**src/rtl/mem_copy_pkg.sv**
```systemverilog
// Shared types for the block-copy engine: FSM state encoding and its width.
package mem_copy_pkg;

   localparam int unsigned STATE_W = 2;

   typedef enum logic [STATE_W-1:0] {
      IDLE  = 2'd0,
      READ  = 2'd1,
      WRITE = 2'd2,
      DONE  = 2'd3
   } state_t;

endpackage

```
**src/rtl/mem_copy_engine_if.sv**
```systemverilog
// RAM-side port of the copy engine: controls, address, write data and registered read data.
interface mem_copy_engine_if #(
   parameter int WIDTH     = 16,
   parameter int ADDR_BITS = 16
);

   logic                 en;
   logic                 memread;
   logic                 memwrite;
   logic [ADDR_BITS-1:0] adr;
   logic [WIDTH-1:0]     writedata;
   logic [WIDTH-1:0]     memdata;

   modport master (
      output en, memread, memwrite, adr, writedata,
      input  memdata
   );

   modport slave (
      input  en, memread, memwrite, adr, writedata,
      output memdata
   );

endinterface

```
**src/rtl/mem_copy_engine.sv**
```systemverilog
// Block-copy initiator for the single-port RAM; copies len words src->dst in ascending order.
// Optional constant-fill mode is enabled with `define MEM_COPY_FILL_EN.
module mem_copy_engine
   import mem_copy_pkg::*;
#(
   parameter int WIDTH         = 16,
   parameter int RAM_ADDR_BITS = 16
) (
   input  logic                     clk,
   input  logic                     reset_n,
   input  logic                     start,
   input  logic                     abort,
   input  logic [RAM_ADDR_BITS-1:0] src_adr,
   input  logic [RAM_ADDR_BITS-1:0] dst_adr,
   input  logic [RAM_ADDR_BITS-1:0] len,
`ifdef MEM_COPY_FILL_EN
   input  logic                     fill,
   input  logic [WIDTH-1:0]         fill_data,
`endif
   output logic                     busy,
   output logic                     done,
   mem_copy_engine_if.master        ram
);

   state_t                   state_q, state_d;
   logic [RAM_ADDR_BITS-1:0] src_q, dst_q, len_q, idx_q;
   logic [RAM_ADDR_BITS-1:0] idx_nxt;
   logic                     load, inc;
   logic                     fill_mode_q;
   logic [WIDTH-1:0]         fill_data_q;
   logic                     fill_req;

   assign idx_nxt = idx_q + 1'b1;

`ifdef MEM_COPY_FILL_EN
   assign fill_req = fill;

   always_ff @(posedge clk or negedge reset_n) begin
      if (!reset_n) begin
         fill_mode_q <= 1'b0;
         fill_data_q <= '0;
      end else if (load) begin
         fill_mode_q <= fill;
         fill_data_q <= fill_data;
      end
   end
`else
   assign fill_req    = 1'b0;
   assign fill_mode_q = 1'b0;
   assign fill_data_q = '0;
`endif

   always_ff @(posedge clk or negedge reset_n) begin
      if (!reset_n) state_q <= IDLE;
      else          state_q <= state_d;
   end

   always_comb begin
      state_d = state_q;
      load    = 1'b0;
      inc     = 1'b0;
      unique case (state_q)
         IDLE: begin
            // abort is deliberately not looked at here: start wins
            if (start) begin
               if (len == '0) begin
                  state_d = DONE;
               end else begin
                  load    = 1'b1;
                  state_d = fill_req ? WRITE : READ;
               end
            end
         end
         READ: begin
            state_d = abort ? IDLE : WRITE;
         end
         WRITE: begin
            inc = 1'b1;
            if (abort)                 state_d = IDLE;
            else if (idx_nxt == len_q) state_d = DONE;
            else                       state_d = fill_mode_q ? WRITE : READ;
         end
         DONE: begin
            state_d = IDLE;
         end
         default: state_d = IDLE;
      endcase
   end

   always_ff @(posedge clk or negedge reset_n) begin
      if (!reset_n) begin
         src_q <= '0;
         dst_q <= '0;
         len_q <= '0;
         idx_q <= '0;
      end else if (load) begin
         src_q <= src_adr;
         dst_q <= dst_adr;
         len_q <= len;
         idx_q <= '0;
      end else if (inc) begin
         idx_q <= idx_nxt;
      end
   end

   // RAM controls depend on the registered state only, so they never glitch
   always_comb begin
      ram.en        = 1'b0;
      ram.memread   = 1'b0;
      ram.memwrite  = 1'b0;
      ram.adr       = '0;
      ram.writedata = '0;
      busy          = 1'b0;
      done          = 1'b0;
      unique case (state_q)
         READ: begin
            ram.en      = 1'b1;
            ram.memread = 1'b1;
            ram.adr     = src_q + idx_q;
            busy        = 1'b1;
         end
         WRITE: begin
            ram.en        = 1'b1;
            ram.memwrite  = 1'b1;
            ram.adr       = dst_q + idx_q;
            ram.writedata = fill_mode_q ? fill_data_q : ram.memdata;
            busy          = 1'b1;
         end
         DONE: begin
            done = 1'b1;
         end
         default: ;
      endcase
   end

endmodule

```
**src/flat_wrapper.sv**
```systemverilog
// flat-port wrapper written by rule: the top's interface ports become plain ports
module mem_copy_engine_flat import mem_copy_pkg::*;
#(
   parameter int WIDTH         = 16,
   parameter int RAM_ADDR_BITS = 16
)
  (clk, reset_n, start, abort, src_adr, dst_adr, len, busy, done, ram_en, ram_memread, ram_memwrite, ram_adr, ram_writedata, ram_memdata);
  mem_copy_engine_if #(.WIDTH(WIDTH), .ADDR_BITS(16)) ram_i ();
  input  logic clk;
  input  logic reset_n;
  input  logic start;
  input  logic abort;
  input  logic [RAM_ADDR_BITS-1:0] src_adr;
  input  logic [RAM_ADDR_BITS-1:0] dst_adr;
  input  logic [RAM_ADDR_BITS-1:0] len;
  output logic busy;
  output logic done;
  output wire logic [$bits(ram_i.en)-1:0] ram_en;
  output wire logic [$bits(ram_i.memread)-1:0] ram_memread;
  output wire logic [$bits(ram_i.memwrite)-1:0] ram_memwrite;
  output wire logic [$bits(ram_i.adr)-1:0] ram_adr;
  output wire logic [$bits(ram_i.writedata)-1:0] ram_writedata;
  input wire logic [$bits(ram_i.memdata)-1:0] ram_memdata;
  assign ram_en = ram_i.en;
  assign ram_memread = ram_i.memread;
  assign ram_memwrite = ram_i.memwrite;
  assign ram_adr = ram_i.adr;
  assign ram_writedata = ram_i.writedata;
  assign ram_i.memdata = ram_memdata;
  mem_copy_engine #(.WIDTH(WIDTH), .RAM_ADDR_BITS(RAM_ADDR_BITS)) u_core (.clk(clk), .reset_n(reset_n), .start(start), .abort(abort), .src_adr(src_adr), .dst_adr(dst_adr), .len(len), .busy(busy), .done(done), .ram(ram_i));
endmodule
```
**config.mk**
```make
export PLATFORM = asap7
export DESIGN_NAME = mem_copy_engine_flat
export DESIGN_NICKNAME = d
export VERILOG_FILES = /design/src/rtl/mem_copy_pkg.sv /design/src/rtl/mem_copy_engine_if.sv /design/src/rtl/mem_copy_engine.sv /design/src/flat_wrapper.sv
export SDC_FILE = /design/constraint.sdc
export NUM_CORES = 1
export LEC_CHECK = 0
export BUFFER_PORTS_ARGS = -buffer_cell BUFx2_ASAP7_75t_R
export CORE_MARGIN = 1
export CORE_UTILIZATION = 40
export CORNER = TC
export CTS_CLUSTER_SIZE = 30
export DETAILED_ROUTE_END_ITERATION = 16
export HOLD_SLACK_MARGIN = 5.0
export MAX_ROUTING_LAYER = M5
export PLACE_DENSITY = 0.64
export SYNTH_ARGS = -nofsm -noshare
export SYNTH_HDL_FRONTEND = slang
export SYNTH_SLANG_ARGS = --single-unit
```
**constraint.sdc**
```tcl
# times in ps, capacitances in fF
create_clock -name clk -period 1090 [get_ports clk]
set_input_delay 54.5 -clock clk [delete_from_list [all_inputs] [get_ports clk]]
set_output_delay 54.5 -clock clk [all_outputs]
set_load 5 [all_outputs]
```
---- Word level (Yosys, flattened, before mapping) ----
Cells that the tools add are included.
operators by class
  reductions and logical operators ........ 4
  eq/ne operators ......................... 5
  $add $sub $neg .......................... 3
  mux-type cells .......................... 17
operators with widths
  kind                                                  count
  two-way mux 16 bit                                    3
  adder 16 bit                                          2
  case mux 16 bit (2 select lines)                      1
  adder 16 x 1 -> 16 bit (second input constant)        1
  equality test 16 bit                                  1
  logical NOT 16 bit                                    1
  two-way mux 2 bit                                     5
  case mux 2 bit (4 select lines)                       1
  two-way mux 1 bit                                     7
  equality test 2 bit (second input constant)           2
  equality test 2 x 1 -> 1 bit (second input constant)  1
  logical NOT 2 bit                                     1
  != test 2 bit (second input constant)                 1
  nonzero test 2 bit                                    1
  OR reduction 2 bit                                    1
storage, ports and cells
  register bits after elaboration ......... 66
  output and inout port bits .............. 37
  logic and storage cells ................. 34

---- Depth between registers and ports, before layout ----
Gate-level depths: netlist of the first run.
  depth after elaboration ................. 5
  mapped depth ............................ 11
  depth with buffers taken out ............ 9

---- Worst setup path before layout of the first run ----
Ideal clock, no wire load.
  path type ............................... reg2reg
  start point ............................. register u_core.idx_q[4]
  end point ............................... register u_core.state_q[1]
  path buffers ............................ 1
  arrival time ............................ 453.5 ps
  clock period less this slack ............ 474.3 ps
  setup time .............................. 20.8 ps
  required time ........................... 1069.2 ps
  setup slack ............................. 615.7 ps
  cell stages (with the launch flop) ...... 11
  cell sequence ........................... DFFASRHQNx1 > BUFx6f > OR5x1 > OR3x2 > OR3x1 > OR5x1 > XNOR2x2 > XNOR2x1 > AND5x1 > AND5x1 > AO32x2
on the way
  word-level cells in the longest chain between the ends .. 5
ends and longest elaborated chain
  what                             line                    RTL
  start, declared                  mem_copy_engine.sv:26   logic [RAM_ADDR_BITS-1:0] src_q, dst_q, len_q, idx_q;
  start signal, assigned           mem_copy_engine.sv:102  idx_q <= idx_nxt;
  adder 16 x 1 -> 16 bit           mem_copy_engine.sv:33   assign idx_nxt = idx_q + 1'b1;
  equality test 16 bit             mem_copy_engine.sv:80   else if (idx_nxt == len_q) state_d = DONE;
  two-way mux 2 bit                mem_copy_engine.sv:80
  two-way mux 2 bit                mem_copy_engine.sv:79   if (abort) state_d = IDLE;
  case mux 2 bit (4 select lines)  mem_copy_engine.sv:62   unique case (state_q)
  end signal, assigned             mem_copy_engine.sv:55   else state_q <= state_d;
  end, declared                    mem_copy_engine.sv:25   state_t state_q, state_d;
No other way between the ends.
A chain may end at the register's enable or synchronous reset.

---- Worst setup path after layout of the first run ----
  start point ............................. register u_core.state_q[1]
  end point ............................... output ram_adr[7]
on the way
  word-level cells in the longest chain between the ends .. 2
ends and longest elaborated chain
  what                                                                 line                    RTL
  equality test 2 bit or equality test 2 x 1 -> 1 bit (tied branches)  mem_copy_engine.sv:115  unique case (state_q)
  case mux 16 bit (2 select lines) (*)                                 mem_copy_engine.sv:115
  end, declared                                                        flat_wrapper.sv:21      output wire logic [$bits(ram_i.adr)-1:0] ram_adr;
Every way passes the cells marked *; elsewhere a longest branch is shown, timed or not.

==> flow_metrics.py, run 1 <==
metrics = {
    "synth": {
        "synth_seq_cells": 66,
        "ys.warnings.count": 1,
        "syn_avg_cell_area_sq_um": 0.134,
        "yosysSeqAreaShare": 0.346,
        "synth_most_common_cell": "AO21x1",
        "yosysTopAreaCellShare": 0.346,
        "synth_commonest_cells": "AO21x1, DFFASRHQNx1, NOR2x1",
        "synth_ff_type": "DFFASRHQNx1",
        "ys_async_sr_fraction": 1.00,
        "synth_area_sq_um": 72.2,
        "synth_area_leaders": "DFFASRHQNx1, AO21x1, NOR2x1",
        "yosys.area.top_type": "DFFASRHQNx1",
        "synth.distinct_cells": 37,
        "syn_inst": 539,
    },
    "sta": {
        "rsz0062_at_grt": "no",
        "fin_tns_setup_ps": 0,
        "fmax_mhz": 1200,
        "maxSlewViolCount": 0,
        "fin_crit_sh": 0.763,
        "finalWorstSetupSlack_ps": 259,
        "max_slew.worst_pin.slew_ps": 271,
        "hold_viol_final": 0,
        "fin_skew_ps": 3.79,
        "relSlewSlack": 0.155,
        "setup_viol": 0,
        "fin_crit_ps": 831,
    },
    "place": {
        "gp_congestion": 0.616,
        "place_area_sq_um": 82.6,
        "dp_slack_ps": 335,
        "hpwlAfterDp_um": 1270,
        "portBuffers": 104,
    },
    "grt": {
        "grt_pass1_vias": 5159,
        "grt_max_degree": 99,
        "grt_usage": 0.107,
        "grt_pass1_wl_um": 2540,
        "grt-ovfl-total": 0,
    },
    "die": {
        "core_area_sq_um": 177,
        "initial_utilization": 0.408,
        "die_area_sq_um": 238,
        "die_h_um": 15.4,
        "rows": 49,
        "die_w_um": 15.4,
        "pin_count": 105,
    },
    "pwr": {
        "p_per_area_nw_per_um2": 6190,
        "p_int_w": 0.000285,
        "swShare": 0.453,
        "combPwrFrac": 0.648,
        "irDropWorstVdd_uv": 1580,
        "power_leakage_nw": 59.9,
        "p_sw_w": 0.000236,
        "p_seq_frac": 0.261,
        "clkPwrFrac": 0.091,
    },
    "finish": {
        "n_fill_cell": 949,
        "drive_gt1_frac": 0.371,
        "antenna_cells": 0,
        "fin_area_sq_um": 84.1,
        "nets": 749,
        "area_growth_pct": 16.5,
    },
    "detailed_routing": {
        "viasPerCell": 6.96,
        "dr.pass1.iters": 4,
        "drt_iter0_markers": 129,
        "route.m3.wl_um": 771,
        "vias": 5450,
        "drc_errors": 0,
        "wl_per_cell_um": 2.08,
        "dr_wl_m4_um": 130,
        "wirelength_um": 1630,
        "wl_m2_um": 669,
        "ant_nets": 0,
    },
    "clocking": {
        "clock_path_buffers": 2,
        "cts.sinks": 66,
        "clkLatencyLatePin_ps": 63,
        "holdBufCountCts": 0,
        "numCtsBuffers": 9,
        "cts_post_setup_buffers_inserted": 0,
        "cts-resized-gates": 0,
        "cts_root_buf": "BUFx4",
        "cts_max_level": 3,
        "cts_tree": "built",
        "clkTransAtPathRegs_ps": 22,
    },
    "worst_setup_path": {
        "crit_chain": "INVx1 -> NAND2x1 -> INVx1 -> OR2x2 -> AND2x2 -> BUFx2",
        "r2r_cells": 6,
        "cp.arrival_ps": 777,
        "slowest_stage": "NAND2x1",
        "cp_max_fo": 37,
        "cp-end-kind": "output port",
        "crit_path_start_kind": "flip-flop",
        "rr_endpoint": "u_core.idx_q[1]",
        "path_class": "reg2out",
        "r2r_slack_ps": 373,
        "max_stage_delay_ps": 180,
        "worstSetupEndpoint": "ram_adr[7]",
        "cp_common_cell": "INVx1",
        "timing.rr.start": "u_core.state_q[1]",
        "cp.required_ps": 1036,
        "cp-startpoint": "u_core.state_q[1]",
    },
    "job": {
        "max_cap_viol_count": 0,
    },
    "hold_path": {
        "min_path_type": "in2reg",
    },
    "outcome": {
        "status": "finished clean",
    },
}
==> logic make-up (layout without fill, tap and decap cells) <==
group,Yosys count,after routing,synth area share
AO/OA/AOI/OAI,156,156,0.223
flip-flops,66,66,0.346
XOR/XNOR,43,43,0.0959
other,1,66,0.000606
adder cells (fa/ha/maj),8,8,0.0145
AND/OR/NAND/NOR,205,205,0.264
buffers and inverters,60,141,0.0557
==> power by group through the flow <==
| stage | sequential (W) | clock [W] | combinational (W) |
|---|---|---|---|
| after floorplan | 0.000125 | 0 | 0.000303 |
| after global placement | 0.000138 | 0 | 0.000333 |
| after detailed placement | 0.000139 | 0 | 0.000337 |
| after CTS | 0.000137 | 0.0000481 | 0.000338 |
| after global routing | 0.000138 | 0.0000503 | 0.000352 |
| final | 0.000136 | 0.0000474 | 0.000337 |
==> critical path, delay by kind of cell, from the launching register on <==
kind          cells  cell delay, ps
simple gates      3             286
flops             1             116
buf+inv           3             289
==> metrics by stage <==
stage | std cells | utilization | power, W | hold WS (ps)
floorplan | 604 | - | 0.000429 | 33.3
global placement | 768 | 0.466 | 0.000471 | 75.1
detailed placement | 768 | 0.466 | 0.000476 | 74.3
CTS | 783 | 0.475 | 0.000522 | 7.78
global route | 783 | 0.475 | 0.000541 | 6.07
finish | 783 | 0.475 | 0.000521 | 9.80
==> cells in the final DEF (no fill, tap or decap), drive strengths merged, types with 16 or more instances in the layout <==
master / n
OAI21: 21
BUF: 120
AND2: 23
TIEHI: 66
DFFASRHQN: 66
AND3: 37
AO21: 75
OA21: 34
XNOR2: 34
OR3: 21
NOR2: 61
INV: 21
OR4: 16
==> how the worst min path moves through the flow <==
stage / start / endpoint / slack (ps) / depth (start not counted)
6_report: dst_adr[12] / u_core.dst_q[12] / 10 / 2
5_1_grt: dst_adr[14] / u_core.dst_q[14] / 6 / 2
4_1_cts: src_adr[10] / u_core.src_q[10] / 8 / 2
3_5_place_dp: u_core.len_q[5] / u_core.len_q[5] / 74 / 2
3_3_place_gp: u_core.len_q[5] / u_core.len_q[5] / 75 / 2
2_1_floorplan: reset_n / u_core.dst_q[0] / 33 / 0
==> sequential cells by signal, summed over array words and instances, names as in the netlist <==
signal	count
u_core.len_q	16
u_core.dst_q	16
u_core.src_q	16
u_core.idx_q	16
u_core.state_q	2
==> final cells by class <==
class                           count  area (sq um)  area share
Timing Repair Buffer              107          7.90      0.0939
Multi-Input combinational cell    412          43.1       0.513
Tie cell                           66          2.89      0.0343
Clock buffer                       13          1.34      0.0159
Sequential cell                    66          25.0       0.297
Inverter                           19         0.831     0.00988
Clock inverter                      2         0.146     0.00173
Tap cell                           98          2.86      0.0340
==> layer usage <==
layer,vias to the layer above,GRT usage,part of all wire
M1,2097,-,-
M2,3012,0.196,0.41
M3,290,0.159,0.47
M4,51,0.0191,0.080
M5,0,0.0285,0.037
M6,0,-,0
M7,-,-,0
Power figures use the tool's default switching activity.
==> run 2, diff against run 1 <==
==> constraint.sdc (replaced) <==
# times in ps, capacitances in fF
create_clock -name clk -period 770 [get_ports clk]
set_input_delay 38.5 -clock clk [delete_from_list [all_inputs] [get_ports clk]]
set_output_delay 38.5 -clock clk [all_outputs]
set_load 5 [all_outputs]
==> run 2 against run 1 <==
Net effect: sequential share of layout area is 1.4 points lower; cell area rose by 4.8%; worst setup slack got worse by 110 ps; die area unchanged; clock-buffer cell count unchanged.
==> flow_metrics.py, run 2 (synthesized netlist as in run 1, its figures left out) <==
metrics = {
    "place": {
        "hpwlAfterDp_um": 1260,
        "gp_congestion": 0.620,
        "portBuffers": 104,
        "dp_slack_ps": 220,
        "placed_cells": 771,
    },
    "finish": {
        "nets": 799,
        "drive_gt1_frac": 0.414,
        "final_cell_mix": "BUFx2, AO21x1, DFFASRHQNx1, TIEHIx1, NOR2x1",
        "final_common_cell": "BUFx2",
        "area_growth_pct": 22.0,
        "antenna_cells": 0,
        "fin_util": 0.498,
        "layout.cells.non_filler": 834,
    },
    "worst_setup_path": {
        "cp.required_ps": 732,
        "crit_path_start_kind": "flip-flop",
        "path_class": "reg2out",
        "cp-end-kind": "output port",
        "cp.arrival_ps": 588,
        "cp_max_fo": 36,
    },
    "sta": {
        "max_slew.worst_pin.slew_ps": 222,
        "hold_viol_final": 0,
        "holdWs_ps": 8.54,
        "relSlewSlack": 0.305,
        "maxSlewViolCount": 0,
        "fin_skew_ps": 4.31,
        "setup_viol": 0,
        "fin_crit_sh": 0.813,
        "fmax_mhz": 1600,
        "fin_crit_ps": 626,
        "finalWorstSetupSlack_ps": 144,
        "rsz0062_at_grt": "no",
        "fin_tns_setup_ps": 0,
    },
    "clocking": {
        "clkTransAtPathRegs_ps": 23,
        "numCtsBuffers": 9,
        "cts.sinks": 66,
        "cts_tree": "built",
        "clkLatencyLatePin_ps": 65,
        "clock_path_buffers": 2,
        "cts_max_level": 3,
        "cts_root_buf": "BUFx4",
    },
    "hold_path": {
        "min_path_type": "in2reg",
    },
    "detailed_routing": {
        "wl_per_cell_um": 1.98,
        "drt_iter0_markers": 195,
        "route.m3.wl_um": 808,
        "ant_nets": 0,
        "wirelength_um": 1650,
        "dr.pass1.iters": 3,
        "wl_m2_um": 677,
        "viasPerCell": 6.84,
        "vias": 5701,
        "dr_wl_m4_um": 121,
        "drc_errors": 0,
    },
    "die": {
        "die_h_um": 15.4,
        "core_area_sq_um": 177,
        "rows": 49,
        "die_w_um": 15.4,
        "pin_count": 105,
        "initial_utilization": 0.408,
        "die_area_sq_um": 238,
    },
    "outcome": {
        "status": "finished clean",
    },
    "grt": {
        "grt_pass1_vias": 5249,
        "grt_pass1_wl_um": 2620,
        "grt_max_degree": 67,
        "grt-ovfl-total": 0,
        "grt_usage": 0.110,
    },
    "job": {
        "max_cap_viol_count": 0,
    },
    "pwr": {
        "irDropWorstVdd_uv": 1940,
        "p_per_area_nw_per_um2": 8570,
        "power_leakage_nw": 64.0,
    },
}
[run 2: cell types whose count changed in the layout (fill, tap and decap cells not counted)]
cell / change
BUFx3: +4
BUFx8: +3
INVx4: +1
BUFx2: +44
BUFx6f: -1
[run 2: timing repair]
| item | in CTS | in global routing |
|---|---|---|
| hold endpoints to repair | 44 | 3 |
| gates resized for setup | 0 | 0 |
| setup buffers | 0 | 0 |
| hold buffers | 44 | 3 |
| setup endpoints to repair | 0 | 0 |
[run 2: layout make-up]
cell class                      count  area [sq um]
Clock inverter                      3         0.233
Clock buffer                       13          1.65
Sequential cell                    66          25.0
Inverter                           19         0.831
Fill cell                         921          89.0
Timing Repair Buffer              157          11.5
Tap cell                           98          2.86
Tie cell                           66          2.89
Multi-Input combinational cell    412          43.1
[run 2: metal layers]
layer / vias to the layer above / GRT usage / share of wire
M1: 2200 / - / -
M2: 3165 / 0.201 / 0.41
M3: 285 / 0.164 / 0.49
M4: 51 / 0.0256 / 0.073
M5: 0 / 0.0217 / 0.028
M6: 0 / - / 0
M7: - / - / 0
[run 2: stage by stage]
stage / power [W] / cell area, sq um
6_report: 0.000755 / 88.2
5_1_grt: 0.000784 / 88.2
4_1_cts: 0.000756 / 87.9
3_5_place_dp: 0.000675 / 82.8
3_3_place_gp: 0.000669 / 82.8
2_1_floorplan: 0.000607 / 75.1
[run 2: final timing paths]
check,end,start,slack [ps],cells past startpoint
worst max-delay path,ram_adr[13],u_core.state_q[1],144,11
worst min-delay path,u_core.dst_q[6],dst_adr[6],9,3
worst max register to register,u_core.state_q[1],u_core.idx_q[0],239,9
worst min register to register,u_core.len_q[5],u_core.len_q[5],76,2
max in group asynchronous,u_core.src_q[11],reset_n,692,2
min in group asynchronous,u_core.len_q[4],reset_n,19,2
[run 2: power by group]
| group | internal, W | switching, W | leakage [nW] |
|---|---|---|---|
| logic | 0.000228 | 0.000257 | 50.8 |
| registers | 0.000148 | 0.0000438 | 10.8 |
| clock network | 0.0000409 | 0.0000379 | 2.35 |
| total | 0.000416 | 0.000339 | 64.0 |
[run 2: critical path: stages, from the launching register on]
cell and delay [ps]:
DFFASRHQNx1 113, INVx1 36, BUFx3 57, AND3x1 52
NOR3x1 28, OR4x1 58, OAI22x1 34, AO21x1 26
AO221x1 29, XNOR2x2 35, AND2x2 18, BUFx2 27
==> run 3, diff against run 2 <==
--- a/config.mk
+++ b/config.mk
@@ -5,6 +5,7 @@
 export SDC_FILE = /design/constraint.sdc
 export NUM_CORES = 1
 export LEC_CHECK = 0
+export ABC_AREA = 1
 export BUFFER_PORTS_ARGS = -buffer_cell BUFx2_ASAP7_75t_R
 export CORE_MARGIN = 1
 export CORE_UTILIZATION = 40
@@ -13,7 +14,7 @@
 export DETAILED_ROUTE_END_ITERATION = 16
 export HOLD_SLACK_MARGIN = 5.0
 export MAX_ROUTING_LAYER = M5
-export PLACE_DENSITY = 0.64
+export PLACE_DENSITY = 0.66
 export SYNTH_ARGS = -nofsm -noshare
 export SYNTH_HDL_FRONTEND = slang
 export SYNTH_SLANG_ARGS = --single-unit
==> constraint.sdc (replaced) <==
# times in ps, capacitances in fF
create_clock -name clk -period 540 [get_ports clk]
set_input_delay 27 -clock clk [delete_from_list [all_inputs] [get_ports clk]]
set_output_delay 27 -clock clk [all_outputs]
set_load 5 [all_outputs]
==> run 3 against run 2 <==
Net effect: cell count grew 23%; core utilization is 1.8 points higher; sequential power rose by 46%; register-to-register slack worse by 94 ps; highest routed layer unchanged; global-route usage increased by 0.23 points; via count grew 13%.
==> flow_metrics.py, run 3 <==
metrics = {
    "outcome": {
        "status": "finished clean",
    },
    "pwr": {
        "swShare": 0.507,
        "p_seq_frac": 0.247,
        "clkPwrFrac": 0.092,
        "power_leakage_nw": 73.1,
        "combPwrFrac": 0.661,
        "p_total_w": 0.00113,
        "p_per_area_nw_per_um2": 11000,
        "p_int_w": 0.000556,
        "p_sw_w": 0.000571,
        "irDropWorstVdd_uv": 2710,
    },
    "synth": {
        "ys.warnings.count": 1,
        "synth_ff_type": "DFFASRHQNx1",
        "synth_area_leaders": "DFFASRHQNx1, NOR2x1, OAI21x1",
        "syn_avg_cell_area_sq_um": 0.125,
        "yosysSeqAreaShare": 0.310,
        "synth.distinct_cells": 31,
        "ys_async_sr_fraction": 1.00,
        "yosys.area.top_type": "DFFASRHQNx1",
        "yosysTopAreaCellShare": 0.310,
        "synth_most_common_cell": "NOR2x1",
        "syn_inst": 648,
        "synth_commonest_cells": "NOR2x1, INVx1, DFFASRHQNx1",
        "synth_area_sq_um": 80.8,
        "synth_seq_cells": 66,
    },
    "detailed_routing": {
        "wl_per_cell_um": 1.74,
        "route.m3.wl_um": 880,
        "vias": 6419,
        "wl_m2_um": 705,
        "dr.pass1.iters": 4,
        "drc_errors": 0,
        "wirelength_um": 1790,
        "ant_nets": 0,
        "viasPerCell": 6.26,
        "dr_wl_m4_um": 119,
        "drt_iter0_markers": 137,
    },
    "place": {
        "gp_congestion": 0.644,
        "hpwlAfterDp_um": 1360,
        "placed_cells": 894,
        "portBuffers": 104,
        "dp_slack_ps": 62.8,
    },
    "finish": {
        "drive_gt1_frac": 0.324,
        "final_common_cell": "BUFx2",
        "antenna_cells": 0,
        "nets": 984,
        "final_cell_mix": "BUFx2, NOR2x1, INVx1",
        "layout.cells.non_filler": 1025,
        "n_fill_cell": 1168,
        "area_growth_pct": 26.7,
    },
    "hold_path": {
        "whs_path_depth": 4,
        "whs_endpoint": "u_core.state_q[1]",
        "min_from": "abort",
        "min_path_type": "in2reg",
    },
    "clocking": {
        "cts.sinks": 66,
        "numCtsBuffers": 9,
        "cts_max_level": 3,
        "clkLatencyLatePin_ps": 63,
        "cts_tree": "built",
        "clkTransAtPathRegs_ps": 24,
        "clock_path_buffers": 2,
        "cts_root_buf": "BUFx4",
    },
    "worst_setup_path": {
        "timing.rr.start": "u_core.state_q[1]",
        "cp_max_fo": 41,
        "cp.arrival_ps": 492,
        "rr_endpoint": "u_core.src_q[13]",
        "r2r_slack_ps": 145,
        "cp-end-kind": "output port",
        "cp.required_ps": 513,
        "crit_path_start_kind": "flip-flop",
        "r2r_cells": 8,
        "path_class": "reg2out",
    },
    "grt": {
        "grtUsagem4": 0.0173,
        "grt_pass1_vias": 6170,
        "grt_max_degree": 97,
        "grt_pass1_wl_um": 2940,
        "grt-ovfl-total": 0,
        "grt_usage": 0.112,
        "grt.m3_usage": 0.170,
        "use_m2": 0.205,
        "busiest_layer": "M2",
    },
    "die": {
        "die_area_sq_um": 263,
        "core_area_sq_um": 199,
        "rows": 52,
        "die_w_um": 16.2,
        "pin_count": 105,
        "initial_utilization": 0.407,
        "die_h_um": 16.2,
    },
    "sta": {
        "hold_viol_final": 0,
        "rsz0062_at_grt": "no",
        "finalWorstSetupSlack_ps": 21.2,
        "fin_crit_sh": 0.961,
        "relSlewSlack": 0.308,
        "fin_skew_ps": 4.24,
        "fin_tns_setup_ps": 0,
        "max_slew.worst_pin.slew_ps": 222,
        "setup_viol": 0,
        "fin_crit_ps": 519,
        "fmax_mhz": 1930,
        "holdWs_ps": 8.35,
        "maxSlewViolCount": 0,
    },
    "job": {
        "max_cap_viol_count": 0,
    },
}
[run 3: changes by cell type in the layout (fill, tap and decap cells not counted), moves of 26 or more]
cell	previous run	this run
BUFx2	151	210
NOR2x1	61	116
OA21x2	34	8
NAND2x1	13	59
AOI21x1	4	43
INVx1	19	80
OAI21x1	21	52
XNOR2x2	32	5
[run 3: area by class of cell]
cell class	count	area [sq um]	share of cell area
multi-input cells	468	49.1	0.480
clock inverters	3	0.262	0.00256
tie cells	66	2.89	0.0282
repair buffers	223	16.8	0.165
well taps	104	3.03	0.0296
clock buffers	13	1.44	0.0141
flip-flops and latches	66	25.0	0.245
inverters	82	3.73	0.0365
[run 3: logic make-up (layout without fill, tap and decap cells)]
logic type	count (synthesis)	in the layout	synth area share
and+or+nand+nor	258	259	0.312
AOI/OAI and AO/OA	180	180	0.237
buffers and inverters	114	321	0.0836
DFF	66	66	0.310
xor gates and xnor gates	29	29	0.0578
other	1	66	0.000542
[run 3: worst max-delay path, cell delays in order, from the launching register on]
cell and delay, ps:
DFFASRHQNx1 84, BUFx4 69, AO21x1 41, AO21x1 33, NAND2x1 30, NOR2x1 30, NAND2x1 25, AOI21x1 18
AND2x2 25, OAI21x1 13, AOI21x1 12, BUFx2 35
[run 3: stage by stage]
step,instance area (sq um),utilization
global route,102,0.515
finish,102,0.515
floorplan,83.6,-
CTS,102,0.512
global placement,91.7,0.462
detailed placement,91.7,0.462
[run 3: how the worst max path moves through the flow]
stage	from	endpoint	slack, ps	depth (start not counted)
2_1_floorplan	u_core.state_q[1]	ram_adr[10]	167	13
3_3_place_gp	u_core.state_q[1]	ram_adr[14]	68	14
3_5_place_dp	u_core.state_q[1]	ram_adr[14]	63	14
4_1_cts	u_core.state_q[0]	ram_adr[10]	14	12
5_1_grt	u_core.state_q[0]	ram_adr[14]	1	15
6_report	u_core.state_q[0]	ram_adr[13]	21	11
[run 3: repair_timing]
action | CTS | global route
resized for setup | 0 | 2
gates cloned | 1 | 0
endpoints found under the setup margin | 3 | 5
setup buffers | 4 | 6
pin swaps | 1 | 1
hold buffers | 104 | 0
endpoints found under the hold margin | 83 | 0
[run 3: power by group through the flow]
stage / Sequential (W) / Clock (W) / Combinational (W)
floorplan: 0.000268 / 0 / 0.000634
global placement: 0.000285 / 0 / 0.000703
detailed placement: 0.000284 / 0 / 0.000706
CTS: 0.000282 / 0.000106 / 0.000732
global route: 0.000283 / 0.000111 / 0.000781
finish: 0.000279 / 0.000104 / 0.000745
[run 3: routing by layer]
layer,vias to the layer above,share of wire
M1,2578,-
M2,3459,0.39
M3,294,0.49
M4,88,0.067
M5,0,0.046
M6,0,0
M7,-,0
